### config.mk
export PLATFORM = asap7
export DESIGN_NAME = clk_en_sched
export DESIGN_NICKNAME = d
export VERILOG_FILES = /design/src/rtl/clk_en_sched.sv
export SDC_FILE = /design/constraint.sdc
export NUM_CORES = 1
export LEC_CHECK = 0
export BUFFER_PORTS_ARGS = -buffer_cell BUFx4_ASAP7_75t_R
export CAP_MARGIN = 20
export CORE_UTILIZATION = 40
export CORNER = WC
export DETAILED_ROUTE_END_ITERATION = 8
export PLACE_DENSITY_LB_ADDON = 0.15
export SLEW_MARGIN = 20
export SYNTH_ARGS = -nofsm -noshare
export SYNTH_HDL_FRONTEND = slang
export SYNTH_SLANG_ARGS = --single-unit
### constraint.sdc
# times in ps, capacitances in fF
create_clock -name clk_in -period 570 [get_ports clk_in]
set_clock_uncertainty 20 [all_clocks]
set_input_delay 57 -clock clk_in [delete_from_list [all_inputs] [get_ports clk_in]]
set_output_delay 57 -clock clk_in [all_outputs]
set_load 1 [all_outputs]
### src/rtl/clk_en_sched.sv
// Run/halt/single-step clock-enable sequencer: issues a one-cycle tick every div cycles of clk_in.
// Optional LIVE_RECONFIG_EN: ratio accepted outside HALT is queued and takes effect on the next wrap.
module clk_en_sched #(
   parameter int CNT_W       = 16,
   parameter int DEFAULT_DIV = 2,
   parameter int TICKS_W     = 32
) (
   input  logic               clk_in,
   input  logic               reset_n,
   input  logic               cfg_valid,
   input  logic [CNT_W-1:0]   cfg_div,
   output logic               cfg_ready,
   input  logic               run_req,
   input  logic               halt_req,
   input  logic               step_req,
   output logic               tick,
   output logic               tick_phase,
   output logic               busy,
   output logic [1:0]         state,
   output logic [TICKS_W-1:0] tick_count
);

   typedef enum logic [1:0] {
      ST_HALT  = 2'd0,
      ST_RUN   = 2'd1,
      ST_STEP  = 2'd2,
      ST_DRAIN = 2'd3
   } state_e;

   localparam logic [CNT_W-1:0] DIV_RST = CNT_W'(DEFAULT_DIV);
   localparam logic [CNT_W-1:0] ONE     = CNT_W'(1);

   state_e               state_q, state_d;
   logic [CNT_W-1:0]     cnt_q, cnt_d;
   logic [CNT_W-1:0]     div_q, div_d;
   logic                 tick_q, tick_d;
   logic                 phase_q, phase_d;
   logic [TICKS_W-1:0]   count_q, count_d;

   logic                 wrap;
   logic                 cfg_fire;
   logic [CNT_W-1:0]     cfg_val;

   // The wrap edge ends a period; it only exists while the sequencer is active.
   assign wrap     = (state_q != ST_HALT) && (cnt_q == (div_q - ONE));
   assign cfg_fire = cfg_valid && cfg_ready;
   assign cfg_val  = (cfg_div == '0) ? ONE : cfg_div;

   always_ff @(posedge clk_in or negedge reset_n) begin
      if (!reset_n) begin
         state_q <= ST_HALT;
      end else begin
         state_q <= state_d;
      end
   end

   always_comb begin
      state_d = state_q;
      case (state_q)
         ST_HALT: begin
            if (halt_req) begin
               state_d = ST_HALT;
            end else if (step_req) begin
               state_d = ST_STEP;
            end else if (run_req) begin
               state_d = ST_RUN;
            end
         end
         ST_RUN: begin
            // A halt landing on the wrap edge needs no drain period.
            if (halt_req && wrap) begin
               state_d = ST_HALT;
            end else if (halt_req) begin
               state_d = ST_DRAIN;
            end
         end
         ST_STEP, ST_DRAIN: begin
            if (wrap) begin
               state_d = ST_HALT;
            end
         end
         default: state_d = ST_HALT;
      endcase
   end

   always_comb begin
      busy  = (state_q != ST_HALT);
      state = state_q;
`ifdef LIVE_RECONFIG_EN
      cfg_ready = 1'b1;
`else
      cfg_ready = (state_q == ST_HALT);
`endif
   end

   always_comb begin
      cnt_d = cnt_q;
      if (state_q == ST_HALT || wrap) begin
         cnt_d = '0;
      end else begin
         cnt_d = cnt_q + ONE;
      end
      tick_d  = wrap;
      phase_d = phase_q ^ wrap;
      count_d = count_q + {{(TICKS_W-1){1'b0}}, wrap};
   end

`ifdef LIVE_RECONFIG_EN
   logic [CNT_W-1:0] pend_q, pend_d;
   logic             pend_valid_q, pend_valid_d;

   // HALT accepts apply at once; active-state accepts wait for the period boundary.
   always_comb begin
      div_d        = div_q;
      pend_d       = pend_q;
      pend_valid_d = pend_valid_q;
      if (cfg_fire && state_q == ST_HALT) begin
         div_d        = cfg_val;
         pend_valid_d = 1'b0;
      end else begin
         if (wrap && pend_valid_q) begin
            div_d        = pend_q;
            pend_valid_d = 1'b0;
         end
         if (cfg_fire) begin
            pend_d       = cfg_val;
            pend_valid_d = 1'b1;
         end
      end
   end

   always_ff @(posedge clk_in or negedge reset_n) begin
      if (!reset_n) begin
         pend_q       <= DIV_RST;
         pend_valid_q <= 1'b0;
      end else begin
         pend_q       <= pend_d;
         pend_valid_q <= pend_valid_d;
      end
   end
`else
   always_comb begin
      div_d = div_q;
      if (cfg_fire) begin
         div_d = cfg_val;
      end
   end
`endif

   always_ff @(posedge clk_in or negedge reset_n) begin
      if (!reset_n) begin
         cnt_q   <= '0;
         div_q   <= DIV_RST;
         tick_q  <= 1'b0;
         phase_q <= 1'b0;
         count_q <= '0;
      end else begin
         cnt_q   <= cnt_d;
         div_q   <= div_d;
         tick_q  <= tick_d;
         phase_q <= phase_d;
         count_q <= count_d;
      end
   end

   assign tick       = tick_q;
   assign tick_phase = phase_q;
   assign tick_count = count_q;

endmodule
==> results of run 1 <==
cell families after synthesis:
group           Yosys count  share of synthesized area (%)
other cells               1                         0.0748
flops                    68                           44.1
xor+xnor                 61                           16.9
simple gates            162                           27.4
buf+inv                  65                           5.76
compound gates           32                           5.81
cell usage in the layout (no fill, tap or decap), types with 18 or more instances in the layout:
cell type,Yosys,final
AND3x1,31,28
AND4x1,30,29
AO21x1,18,18
BUFx2,10,63
BUFx4,0,68
DFFASRHQNx1,68,68
INVx1,51,51
NOR2x1,23,23
TIEHIx1,1,68
XNOR2x2,38,38
metrics by stage:
step                util (%)  setup TNS [ps]  setup WS, ps  std cells
floorplan                  -           -69.2         -46.3        456
global placement        51.0            -152         -13.0        642
detailed placement      51.0            -226         -18.5        642
CTS                     53.8           -17.3         -5.34        679
global route            53.9            -118         -15.9        680
finish                  53.9           -9.32         -4.31        680
report_power, final:
part	total [uW]	internal (uW)	switching, uW	leakage, uW
clock network	83.2	42.1	41.1	0.0329
logic	164	92.5	70.6	0.741
registers	118	103	15.3	0.139
repair_timing:
item | CTS | global route
pin swaps | 13 | 20
gates cloned | 1 | 0
hold buffers | 16 | 0
endpoints found under the hold margin | 69 | 0
setup buffers | 6 | 1
resized for setup | 13 | 3
setup endpoints to repair | 41 | 42
flip-flops by register name, indices dropped and copies added (netlist names):
name	cells
tick_phase	1
tick_count	32
div_q	16
tick	1
state	2
cnt_q	16
final timing paths:
kind	cells past startpoint	slack [ps]	from	to
setup / recovery	8	-4	div_q[9]	tick_count[16]
hold / removal	2	5	reset_n	tick_count[28]
setup reg to reg	8	-4	div_q[9]	tick_count[16]
hold reg to reg	1	74	tick_count[7]	tick_count[7]
max in group asynchronous	3	375	reset_n	cnt_q[9]
min in group clk_in	3	8	cfg_valid	div_q[8]
routing by layer:
layer,GRT usage (%),up-vias
M5,2.81,0
M3,16.8,186
M4,2.31,36
M7,0,-
M1,-,1654
M6,0,0
M2,16.9,2460
area by class of cell:
cell class                      instances  area, sq um
Clock buffer                           12         1.53
Clock inverter                          4        0.335
Fill cell                             788         65.9
Inverter                               51         2.23
Multi-Input combinational cell        256         30.1
Sequential cell                        68         25.8
Tap cell                               88         2.57
Tie cell                               68         2.97
Timing Repair Buffer                  133         11.6
==> impl_metrics.json, run 1 <==
{
  "status": "complete, but fails checks",
  "violations": "setup timing",
  "grt_pass1_wl_mm": 1.98,
  "grt_overflow_total": 0,
  "period_minus_slack_ps": 574,
  "post_drt_wl_per_cell_um": 1.82,
  "firstDrtPassIters": 3,
  "globalplace.congestion": 0.566,
  "finalWirelength_mm": 1.24,
  "startpoint_type": "flip-flop",
  "rsz0062_at_grt": "yes",
  "insertion_delay_ps": 93,
  "synthDistinctLibCells": 30,
  "setup_viol_count_final": 4,
  "placed_cell_area_sq_um": 72.9,
  "stdcell_area_sq_um": 77.1,
  "crit_top_cell": "AND3x4",
  "synth_ff_type": "DFFASRHQNx1",
  "yosysWarningCount": 1,
  "timing.final.crit_share_pct": 101,
  "clk_pin_slew_ps": 34,
  "cp_slowest_stage_delay_ps": 114,
  "cpLargestDelayFamily": "simple AND/OR/NAND/NOR gates",
  "initial_core_util_pct": 40.9,
  "tightest_slew_ps": 207,
  "synth_area_per_cell_sq_um": 0.150,
  "num_rows": 44,
  "ys_seq_area_share_pct": 44.1,
  "crit_type": "reg2reg",
  "drt-m2-wl_um": 477,
  "crit_slowest_cell": "DFFASRHQNx1",
  "crit_buf_inv": 1,
  "dp_hpwl_um": 906,
  "dr.max_layer_used": "M5",
  "die_y_um": 14.1,
  "max_cap_viol_count": 0,
  "ys_async_sr_fraction_pct": 100,
  "fmax_mhz": 1740,
  "cts.sinks": 68,
  "drtAntennaViolNets": 0,
  "vias_per_cell": 6.38,
  "cts_root_buf": "BUFx4",
  "htree_levels": 3,
  "vias": 4336,
  "drt-initial-drc-count": 73,
  "worstPathArrival_ps": 617,
  "ys_seq_elements": 68,
  "worst_setup_path_end_kind": "flip-flop",
  "synth_area_leader_cell": "DFFASRHQNx1",
  "netlist_area_sq_um": 58.5,
  "min_path_type": "in2async",
  "synth_area_leaders": "DFFASRHQNx1 44%, XNOR2x2 10%, AND4x1 5.2%",
  "finalMaxSlewViolations": 0,
  "numCtsBuffers": 9,
  "syn_to_final_growth_pct": 31.9,
  "leakage_uw": 0.913,
  "drive_above_1_share_pct": 40.2,
  "worstPathMaxFanout": 15,
  "cp.required_ps": 613,
  "coreArea_sq_um": 143,
  "drc_errors": 0,
  "power_uw": 365,
  "routed-wl-m4_um": 84,
  "hold_viol_final": 0,
  "antenna_cells": 0,
  "holdWs_ps": 4.69,
  "die_w_um": 14.1,
  "io_pins": 60,
  "grt_max_degree": 57,
  "syn_inst": 389,
  "ir_drop_v": 0.00142,
  "synth_common_cells": "68 x DFFASRHQNx1, 51 x INVx1, 38 x XNOR2x2",
  "cts_tree": "done",
  "p_per_area_mw_per_mm2": 4730,
  "grt_pass1_vias": 4116,
  "cts.path.max_buffers": 2,
  "grt.total_usage_pct": 7.99,
  "setup_slack_ps": -4.31,
  "slew_headroom_pct": 35.4,
  "final_nets": 609,
  "die_area_sq_um": 199,
  "port_buffers": 59,
  "dr_wl_m3_um": 638,
  "yosysMostFrequentCell": "DFFASRHQNx1",
  "synth_top_area_share_pct": 44.1,
  "cp_cell_sequence": "AND4x1 -> BUFx3 -> AND3x4 -> XNOR2x1 -> AND4x2 -> AND3x4 -> AND5x1 -> XNOR2x2"
}
(Power assumes the default switching activity.)
==> run 2, diff against run 1 <==
--- a/config.mk
+++ b/config.mk
@@ -11,6 +11,7 @@
 export CORNER = WC
 export DETAILED_ROUTE_END_ITERATION = 8
 export PLACE_DENSITY_LB_ADDON = 0.15
+export REMOVE_ABC_BUFFERS = 1
 export SLEW_MARGIN = 20
 export SYNTH_ARGS = -nofsm -noshare
 export SYNTH_HDL_FRONTEND = slang
==> run 2 against run 1 <==
Compared with the run above:
- largest cell class unchanged
- worst setup slack got worse by 10 ps
- sequential share of layout area down 0.19 points
- clock power is 0.8% higher
- the flow still finishes with violations (setup timing)
- final cell count rose by 1.5%
- critical path type unchanged
==> impl_metrics.json, run 2 (synthesis gave the netlist of run 1 again) <==
{
  "status": "complete, but fails checks",
  "violations": "setup timing",
  "reg2reg_from": "div_q[1]",
  "die_y_um": 14.1,
  "vias": 4288,
  "fmax_mhz": 1710,
  "cts.path.max_buffers": 2,
  "final_cell_mix": "70 x BUFx2, 68 x BUFx4, 68 x DFFASRHQNx1, 68 x TIEHIx1, 51 x INVx1",
  "cp.required_ps": 614,
  "setup_viol_count_final": 25,
  "port_buffers": 59,
  "r2r_slack_ps": -14,
  "finalMaxSlewViolations": 0,
  "comb_power_share_pct": 45.4,
  "grt_pass1_wl_mm": 2.01,
  "rsz0062_at_grt": "yes",
  "cts_root_buf": "BUFx4",
  "drt-m2-wl_um": 480,
  "setup_slack_ps": -14.4,
  "grt_pass1_vias": 4191,
  "vias_per_cell": 6.21,
  "timing.final.crit_share_pct": 103,
  "p_per_area_mw_per_mm2": 4760,
  "tightest_slew_ps": 213,
  "p_int_uw": 245,
  "drt-initial-drc-count": 78,
  "routed-wl-m4_um": 78,
  "leakage_uw": 0.935,
  "max_cap_viol_count": 0,
  "insertion_delay_ps": 93,
  "dp_hpwl_um": 943,
  "hp-start": "step_req",
  "period_minus_slack_ps": 584,
  "crit_start": "div_q[1]",
  "grt.total_usage_pct": 8.09,
  "dr_wl_m3_um": 658,
  "largest_reg_flops": 32,
  "slew_headroom_pct": 33.3,
  "ir_drop_v": 0.00163,
  "clk_pin_slew_ps": 34,
  "p_switching_uw": 124,
  "finalWirelength_mm": 1.25,
  "hold_viol_final": 0,
  "pre_cts_slack_ps": -17.0,
  "worstPathMaxFanout": 21,
  "die_area_sq_um": 199,
  "grt_overflow_total": 0,
  "io_pins": 60,
  "post_drt_wl_per_cell_um": 1.81,
  "instances_no_fill": 690,
  "worst_setup_path_end_kind": "flip-flop",
  "firstDrtPassIters": 2,
  "coreArea_sq_um": 143,
  "p_seq_share_pct": 31.9,
  "placed_cells": 649,
  "crit_type": "reg2reg",
  "drtAntennaViolNets": 0,
  "cts.sinks": 68,
  "htree_levels": 3,
  "layout_commonest_cell": "BUFx2",
  "fillCellCount": 756,
  "worstPathArrival_ps": 629,
  "startpoint_type": "flip-flop",
  "final_nets": 619,
  "cts_tree": "done",
  "syn_to_final_growth_pct": 32.7,
  "num_rows": 44,
  "grt_max_degree": 54,
  "min_path_type": "in2reg",
  "globalplace.congestion": 0.535,
  "initial_core_util_pct": 40.9,
  "sw_frac_of_total_pct": 33.5,
  "die_w_um": 14.1,
  "antenna_cells": 0,
  "drc_errors": 0,
  "drive_above_1_share_pct": 40.7,
  "numCtsBuffers": 9,
  "clkPwrFrac_pct": 22.7
}
[run 2: cell count changes in the layout (fill, tap and decap cells not counted), moves of 2 or more]
cell,delta
BUFx2,+7
BUFx8,+3
BUFx10,-2
AND3x4,-2
BUFx6f,+4
AND5x2,-2
AND5x1,+2
[run 2: metrics by stage]
stage | cell area [sq um] | utilization [%] | setup TNS (ps) | hold WS, ps | total power, uW
6_report | 77.6 | 54.2 | -144 | 5.98 | 370
5_1_grt | 77.6 | 54.2 | -607 | 0.147 | 385
4_1_cts | 77.3 | 54.0 | -85.6 | 0.0656 | 370
3_5_place_dp | 73.5 | 51.4 | -289 | 73.0 | 279
3_3_place_gp | 73.5 | 51.4 | -112 | 72.8 | 277
2_1_floorplan | 60.3 | - | -670 | -5.84 | 233
[run 2: path summary, 6_finish.rpt]
kind,cells after the start,endpoint
min,3,state[1]
max reg2reg,9,tick_phase
max,9,tick_phase
max in group asynchronous,4,tick_count[16]
min in group asynchronous,3,tick_count[23]
min reg2reg,1,tick_count[7]
[run 2: cell type report]
cell class,instances,area [sq um],area share [%]
inverters,51,2.23,2.88
clock inverters,2,0.175,0.226
flip-flops and latches,68,25.8,33.2
well taps,88,2.57,3.31
clock buffers,14,1.72,2.22
repair buffers,143,12.7,16.3
tie cells,68,2.97,3.83
multi-input cells,256,29.5,38.0
[run 2: power groups by stage]
stage	sequential [uW]	combinational, uW	clock (uW)
final	118	168	83.9
after global routing	119	176	89.4
after CTS	118	167	85.3
after detailed placement	119	160	0
after global placement	119	158	0
after floorplan	128	105	0
[run 2: critical path, cell delays in order (launching register included)]
cell,delay [ps]
DFFASRHQNx1,116
BUFx3,45
XOR2x2,53
AND3x1,36
OA21x2,33
AND4x2,60
BUFx2,34
NAND2x1,22
OR2x4,78
XNOR2x2,53
[run 2: metal layers]
metal / global-route usage (%) / vias to the layer above
M3: 16.9 / 161
M4: 2.37 / 32
M5: 2.79 / 2
M1: - / 1678
M2: 17.4 / 2415
M7: 0 / -
M6: 0 / 0
[run 2: repair_timing]
item	CTS	global route
setup buffers	5	0
setup endpoints to repair	34	40
resized for setup	8	4
hold endpoints to repair	65	6
hold buffers	16	2
gates cloned	1	1
pin swaps	9	0
==> run 3, diff against run 2 <==
--- a/config.mk
+++ b/config.mk
@@ -7,7 +7,7 @@
 export LEC_CHECK = 0
 export BUFFER_PORTS_ARGS = -buffer_cell BUFx4_ASAP7_75t_R
 export CAP_MARGIN = 20
-export CORE_UTILIZATION = 40
+export CORE_UTILIZATION = 45
 export CORNER = WC
 export DETAILED_ROUTE_END_ITERATION = 8
 export PLACE_DENSITY_LB_ADDON = 0.15
==> run 3 against run 2 <==
Compared with the run above:
- the run ends with hold timing, setup timing unresolved
- hold slack worse by 8.6 ps
- total power down 2.6%
- sequential share of layout area is 0.25 points higher
- worst setup slack improved by 11 ps
- fmax increased by 1.9%
- global-route usage rose by 0.063 points
- via count is 1.3% lower
- die area is 9.6% lower
- sequential power hardly changed
- cell area is 0.73% lower
- combinational power down 6%
- clock power up 1%
==> impl_metrics.json, run 3 (synthesis gave the netlist of run 1 again) <==
{
  "status": "complete, but fails checks",
  "violations": "hold timing, setup timing",
  "coreArea_sq_um": 126,
  "crit_type": "reg2reg",
  "p_per_area_mw_per_mm2": 4680,
  "min_path_type": "in2async",
  "firstDrtPassIters": 4,
  "drt-initial-drc-count": 94,
  "finalWirelength_mm": 1.17,
  "reg2reg_from": "div_q[9]",
  "clk_pin_slew_ps": 35,
  "p_switching_uw": 119,
  "finalSetupTns_ps": -8.07,
  "cts.path.max_buffers": 2,
  "setup_viol_count_final": 4,
  "grt_pass1_vias": 4047,
  "worstPathMaxFanout": 8,
  "cts_tree": "done",
  "antenna_cells": 0,
  "numCtsBuffers": 9,
  "post_drt_wl_per_cell_um": 1.75,
  "rr_worst_depth": 8,
  "grt_max_degree": 58,
  "placed_cells": 634,
  "syn_to_final_growth_pct": 31.7,
  "tightest_slew_ps": 220,
  "dp_hpwl_um": 888,
  "setup_slack_ps": -3.42,
  "p_seq_share_pct": 32.5,
  "max_cap_viol_count": 0,
  "slew_headroom_pct": 31.2,
  "die_y_um": 13.4,
  "holdWs_ps": -2.59,
  "grt_pass1_wl_mm": 1.89,
  "period_minus_slack_ps": 573,
  "vias": 4234,
  "r2r_slack_ps": -3,
  "timing.final.crit_share_pct": 101,
  "cts_root_buf": "BUFx4",
  "vias_per_cell": 6.32,
  "grt.total_usage_pct": 8.15,
  "stdcell_area_sq_um": 77.0,
  "sw_frac_of_total_pct": 33.1,
  "fmax_mhz": 1740,
  "die_w_um": 13.4,
  "worst_setup_path_end_kind": "flip-flop",
  "drc_errors": 0,
  "worstPathArrival_ps": 617,
  "pre_cts_slack_ps": -3.94,
  "ir_drop_v": 0.00162,
  "comb_power_share_pct": 44.0,
  "cp.required_ps": 614,
  "p_int_uw": 240,
  "htree_levels": 3,
  "insertion_delay_ps": 92,
  "drive_above_1_share_pct": 40.0,
  "leakage_uw": 0.923,
  "initial_core_util_pct": 46.6,
  "r2r-end": "tick_count[16]",
  "cts.sinks": 68,
  "startpoint_type": "flip-flop",
  "die_area_sq_um": 180,
  "clkPwrFrac_pct": 23.6,
  "final_nets": 605,
  "largest_reg_flops": 32,
  "num_rows": 41,
  "rsz0062_at_grt": "yes",
  "hold_viol_final": 2,
  "finalMaxSlewViolations": 0,
  "final_cell_mix": "68 x BUFx4, 68 x DFFASRHQNx1, 68 x TIEHIx1",
  "io_pins": 60,
  "port_buffers": 59,
  "placed_cell_area_sq_um": 72.7,
  "instances_no_fill": 670,
  "grt_overflow_total": 0,
  "globalplace.congestion": 0.556,
  "drtAntennaViolNets": 0
}
-- run 3: area by class of cell --
cell class,instances,area (sq um)
clock buffer,14,1.78
clock inverter,2,0.146
fill,647,48.5
inverter,51,2.23
multi-input combinational,255,30.0
sequential,68,25.8
tap,82,2.39
tie,68,2.97
timing repair buffer,130,11.7
-- run 3: critical path, cell delays in order, from the launching register on --
cell	delay [ps]
DFFASRHQNx1	113
AND4x2	76
AND5x2	64
XNOR2x2	37
AND2x2	30
AND5x2	70
BUFx6f	39
AND5x1	60
XNOR2x2	36
-- run 3: stage by stage --
step / power (uW) / util, %
after detailed placement: 271 / 57.9
after global routing: 372 / 61.3
after global placement: 269 / 57.9
after CTS: 358 / 60.4
after floorplan: 233 / -
final: 360 / 61.3
-- run 3: per-layer routing --
metal	share of wire, %	wire length, um	GRT usage, %
M2	39	461	18.1
M7	0	0	0
M6	0	0	0
M5	3.2	37	3.10
M3	50	581	16.5
M4	7.8	91	2.30
-- run 3: worst max path at each step --
stage / from / to / slack, ps / cells after the start
global route: div_q[9] / tick_count[7] / -18 / 8
finish: div_q[9] / tick_count[16] / -3 / 8
CTS: div_q[1] / tick_count[15] / -5 / 8
detailed placement: div_q[9] / tick_count[5] / -4 / 8
global placement: div_q[7] / tick_count[5] / 0.6 / 8
floorplan: cnt_q[1] / cnt_q[15] / -56 / 7
-- run 3: power groups by stage --
stage	Sequential (uW)	Combinational, uW	Clock (uW)
2_1_floorplan	128	105	0
3_3_place_gp	118	151	0
3_5_place_dp	119	152	0
4_1_cts	117	155	86.1
5_1_grt	118	165	89.4
6_report	117	158	84.8
-- run 3: timing repair --
| item | in CTS | in global routing |
|---|---|---|
| gates cloned | 0 | 1 |
| pin swaps | 3 | 18 |
| gates resized for setup | 2 | 13 |
| endpoints found under the hold margin | 69 | 0 |
| hold buffers | 15 | 0 |
| setup buffers | 1 | 3 |
| setup endpoints to repair | 15 | 30 |
